`src/rtl/fp_scanner.sv`:
```
// fp_scanner: front-panel read master. Strobes each source on the shared
// fpd bus in turn, assembles a frame, shifts it MSB-first into the LED
// driver chain, then latches it and publishes it on capture.
module fp_scanner #(
    parameter int NUM_SLOTS     = 4,
    parameter int STROBE_CYCLES = 2
) (
    input  logic                   clk,
    input  logic                   reset,
    input  logic                   run,
    output logic [NUM_SLOTS-1:0]   nfpstrobe,
    input  logic [7:0]             fpd,
    output logic                   sr_data,
    output logic                   sr_clk,
    output logic                   sr_latch,
    output logic [8*NUM_SLOTS-1:0] capture,
    output logic                   busy,
    output logic                   frame_done
);

    localparam int FRAME_BITS = 8 * NUM_SLOTS;
    localparam int SLOT_W     = (NUM_SLOTS > 1) ? $clog2(NUM_SLOTS) : 1;
    localparam int CNT_W      = (STROBE_CYCLES > 1) ? $clog2(STROBE_CYCLES) : 1;
    localparam int BIT_W      = $clog2(FRAME_BITS);

    localparam logic [SLOT_W-1:0] LAST_SLOT = SLOT_W'(NUM_SLOTS - 1);
    localparam logic [CNT_W-1:0]  LAST_CNT  = CNT_W'(STROBE_CYCLES - 1);
    localparam logic [BIT_W-1:0]  TOP_BIT   = BIT_W'(FRAME_BITS - 1);

    typedef enum logic [2:0] {
        S_IDLE   = 3'd0,
        S_STROBE = 3'd1,
        S_GAP    = 3'd2,
        S_SHIFT  = 3'd3,
        S_LATCH  = 3'd4
    } state_t;

    state_t                  r_state;
    logic [SLOT_W-1:0]       r_slot;
    logic [CNT_W-1:0]        r_cnt;
    logic [BIT_W-1:0]        r_bit;
    logic                    r_phase;
    logic [FRAME_BITS-1:0]   r_shadow;
    logic [FRAME_BITS-1:0]   r_capture;

    state_t                  w_state_next;
    logic [SLOT_W-1:0]       w_slot_next;
    logic [CNT_W-1:0]        w_cnt_next;
    logic [BIT_W-1:0]        w_bit_next;
    logic                    w_phase_next;
    logic [FRAME_BITS-1:0]   w_shadow_next;
    logic [FRAME_BITS-1:0]   w_capture_next;

    assign capture = r_capture;

    // State and datapath registers; reset forces IDLE at once, which also
    // releases any low strobe without waiting for a clock edge.
    always_ff @(posedge clk or posedge reset) begin
        if (reset) begin
            r_state   <= S_IDLE;
            r_slot    <= '0;
            r_cnt     <= '0;
            r_bit     <= '0;
            r_phase   <= 1'b0;
            r_shadow  <= '0;
            r_capture <= '0;
        end else begin
            r_state   <= w_state_next;
            r_slot    <= w_slot_next;
            r_cnt     <= w_cnt_next;
            r_bit     <= w_bit_next;
            r_phase   <= w_phase_next;
            r_shadow  <= w_shadow_next;
            r_capture <= w_capture_next;
        end
    end

    // Next-state logic and Moore outputs decoded from the registered state.
    always_comb begin
        w_state_next   = r_state;
        w_slot_next    = r_slot;
        w_cnt_next     = r_cnt;
        w_bit_next     = r_bit;
        w_phase_next   = r_phase;
        w_shadow_next  = r_shadow;
        w_capture_next = r_capture;
        nfpstrobe      = '1;
        sr_data        = 1'b0;
        sr_clk         = 1'b0;
        sr_latch       = 1'b0;
        busy           = 1'b1;
        frame_done     = 1'b0;

        case (r_state)
            S_IDLE: begin
                busy = 1'b0;
                // run is only looked at here, so a frame always completes.
                if (run) begin
                    w_state_next = S_STROBE;
                    w_slot_next  = '0;
                    w_cnt_next   = '0;
                end
            end

            S_STROBE: begin
                for (int k = 0; k < NUM_SLOTS; k++) begin
                    if (r_slot == SLOT_W'(k)) begin
                        nfpstrobe[k] = 1'b0;
                    end
                end
                if (r_cnt == LAST_CNT) begin
                    // Sample on the edge that ends the last strobe cycle.
                    for (int k = 0; k < NUM_SLOTS; k++) begin
                        if (r_slot == SLOT_W'(k)) begin
                            w_shadow_next[8*k +: 8] = fpd;
                        end
                    end
                    w_cnt_next   = '0;
                    w_state_next = S_GAP;
                end else begin
                    w_cnt_next = r_cnt + 1'b1;
                end
            end

            S_GAP: begin
                // All strobes high for a cycle so the last source lets go of fpd.
                if (r_slot < LAST_SLOT) begin
                    w_slot_next  = r_slot + 1'b1;
                    w_state_next = S_STROBE;
                end else begin
                    w_bit_next   = TOP_BIT;
                    w_phase_next = 1'b0;
                    w_state_next = S_SHIFT;
                end
            end

            S_SHIFT: begin
                // Bit index only moves after phase 1, so data is steady
                // across the rising edge of sr_clk.
                sr_data      = r_shadow[r_bit];
                sr_clk       = r_phase;
                w_phase_next = ~r_phase;
                if (r_phase) begin
                    if (r_bit == '0) begin
                        // Publish the whole frame so it is valid while
                        // frame_done is high.
                        w_capture_next = r_shadow;
                        w_state_next   = S_LATCH;
                    end else begin
                        w_bit_next = r_bit - 1'b1;
                    end
                end
            end

            S_LATCH: begin
                sr_latch     = 1'b1;
                frame_done   = 1'b1;
                w_state_next = S_IDLE;
            end

            default: begin
                w_state_next = S_IDLE;
            end
        endcase
    end

endmodule

```
`config.mk`:
```
export PLATFORM = asap7
export DESIGN_NAME = fp_scanner
export DESIGN_NICKNAME = d
export VERILOG_FILES = /design/src/rtl/fp_scanner.sv
export SDC_FILE = /design/constraint.sdc
export NUM_CORES = 1
export LEC_CHECK = 0
export ABC_AREA = 1
export BUFFER_PORTS_ARGS = -buffer_cell BUFx2_ASAP7_75t_R
export CORE_UTILIZATION = 55
export CORNER = TC
export CTS_CLUSTER_DIAMETER = 30
export DETAILED_ROUTE_END_ITERATION = 12
export GPL_ROUTABILITY_DRIVEN = 0
export PLACE_DENSITY = 0.77
export SETUP_SLACK_MARGIN = 2.0
export SKIP_CTS_REPAIR_TIMING = 1
export SYNTH_ARGS = -nofsm -noshare
export SYNTH_HDL_FRONTEND = slang
export SYNTH_SLANG_ARGS = --single-unit
```
`constraint.sdc`:
```
# times in ps, capacitances in fF
create_clock -name clk -period 450 [get_ports clk]
set_input_delay 90 -clock clk [delete_from_list [all_inputs] [get_ports clk]]
set_output_delay 90 -clock clk [all_outputs]
set_load 1 [all_outputs]
```
==> metrics <==
die width=12.3 um; Hold Slack=approximately 43 ps; power per cell area=roughly 15000 nW/um2; synthesis-to-layout area growth=14.7%; Synth Register Bits=between 70 and 80; first-pass detailed-route iteration total=2; Synth top area share=around half; Final Cell Area=about 67 um2; dpl ws=between 80 and 90 ps; All-Layer GR Usage=8.31%; fin. max-slew vios=0; minimum clock period=~430 ps; clock sink count=76; CTS tree=done; setup violators final=0; Setup Crit Path Kind=reg -> out; DRT Wirelength=~970 um; commonest non-fill, non-tap cell in the layout=INVx1; Seq/Total Area, Yosys=49.0%; most frequent cells in the layout=INVx1 (86), DFFASRHQNx1 (76), TIEHIx1 (76); critical path startpoint category=flip-flop; f_max=~2.3 GHz; status=completed; Unique masters post-synth=28; Max Cap Viol=0; final core utilization=65.8%; Hold Crit Class=in -> reg; Die Area=~150 um2; I/O pin cnt=52; fraction of layout cells with a size suffix above 1=a little under a quarter; Die Span Y=roughly 12 um; critical path capture point type=primary output; grt ovf=0; clk buf depth=2; Core Footprint=102 um2; Port Buffer Count=slightly above 50; top_reg_cell synth=DFFASRHQNx1; Worst-Margin Slew=between 200 and 250 ps; Non-Filler Instances=approximately 630; pin count of the biggest net entering global routing=66; num rows=37; H-Tree Depth=3; Synth area leaders=DFFASRHQNx1 (49%), NOR2x1 (10%), INVx1 (6.5%); biggest area consumer among synthesized cells=DFFASRHQNx1; Initial Util=a little under three fifths; 1st-iter DRT viols=67; Critical Path RT=roughly 360 ps; Syn. warnings=1; routed vias=between 3000 and 4000; dpl hpwl=around 740 um; skew final=roughly 6 ps; CTS Buf Count=9; synthesized instance count=427; setup TNS=0 ps; RR Startpoint=r_bit[0]; Worst Setup SP=r_bit[0]; vias in the first global route=3598; LEAKAGE=~42 nW; Avg WL per Cell=roughly 1.6 um; total power=~1.0 mW; # diodes=0; fin crit share=around 96%; placed insts=slightly above 600; slack of the critical path=20.2 ps; Clock Latency Late Sink=between 60 and 70 ps; Peak VDD IR=between 4000 and 5000 uV; Synth Area per Inst=approximately 0.14 um2; Post-DP Area=66.1 um2; Remaining DRCs=0; CP arrival=about 340 ps; # nets final=560; Max Fanout on Critical Path=13; first-pass GRT wire length=1.64 mm; ys async rst share=between 90% and 100%; min-delay src=run; DR WL M3=approximately 500 um; Post-Syn Area=58.8 um2; Worst-path clk slew=between 30 and 40 ps; RSZ-0062 raised after global routing=no; vias per cell=between 5 and 6; M2 wire length=around 360 um; Routed Antenna Nets=0; M4 wire length=~74 um; Root Buffer=BUFx2; Final Hold Viols=0; slew margin rel.=between 30% and 40%
[worst paths after layout]
check,to,slack (ps),cells after the start
min in group asynchronous,capture[16],61,2
min,r_state[0],43,3
max,sr_data,20,8
min reg2reg,r_bit[1],70,1
max reg2reg,capture[10],64,6
max in group asynchronous,r_shadow[26],281,3
[where the power goes]
part	switching [mW]	internal (mW)	total, mW	leakage (nW)
logic	0.266	0.226	0.492	27.1
clock network	0.0677	0.0385	0.106	1.40
registers	0.0710	0.337	0.408	13.0
[state kept, by name, indices dropped and copies added, names as in the netlist]
name	cells
capture	32
r_state	3
r_slot	2
r_bit	5
r_cnt	1
r_phase	1
r_shadow	32
[cells by family (layout without fill, tap and decap cells)]
kind of cell / after synthesis / after routing / synth area share [%]
buf+inv: 109 / 160 / 10.6
flops: 76 / 76 / 49.0
simple gates: 129 / 129 / 20.4
other cells: 1 / 76 / 0.0744
compound gates: 110 / 110 / 19.4
xor+xnor: 2 / 2 / 0.545
[area by class of cell]
cell class | instances | area (um2)
clock buffers | 11 | 1.01
clock inverters | 4 | 0.292
fillers | 559 | 35.1
inverters | 91 | 4.08
multi-input cells | 241 | 23.7
flip-flops and latches | 76 | 28.8
well taps | 74 | 2.16
tie cells | 76 | 3.32
repair buffers | 54 | 4.04
[routing by layer]
layer  share of wire [%]  GRT usage [%]
M2                    37           17.6
M3                    52           17.4
M4                   7.6           2.27
M5                   4.2           3.55
M6                     0              0
M7                     0              0
[synth_stat cells, types with 6 or more instances]
library cell and n:
OAI21x1 21, AO21x2 20, BUFx2 6, AO21x1 39, OA21x2 9, NAND2x1 30, INVx1 88, DFFASRHQNx1 76
NOR2x1 70, AOI21x1 16, AND2x2 12, AND3x1 7
[worst max-delay path: stages, from the launching register on]
cell and delay [ps]:
DFFASRHQNx1 98, BUFx3 49, AND2x2 28, NOR2x1 13, OAI21x1 15, AOI21x1 15
OAI21x1 19, AOI21x1 12, BUFx2 22
No activity file was read; power rests on OpenSTA's default activity.
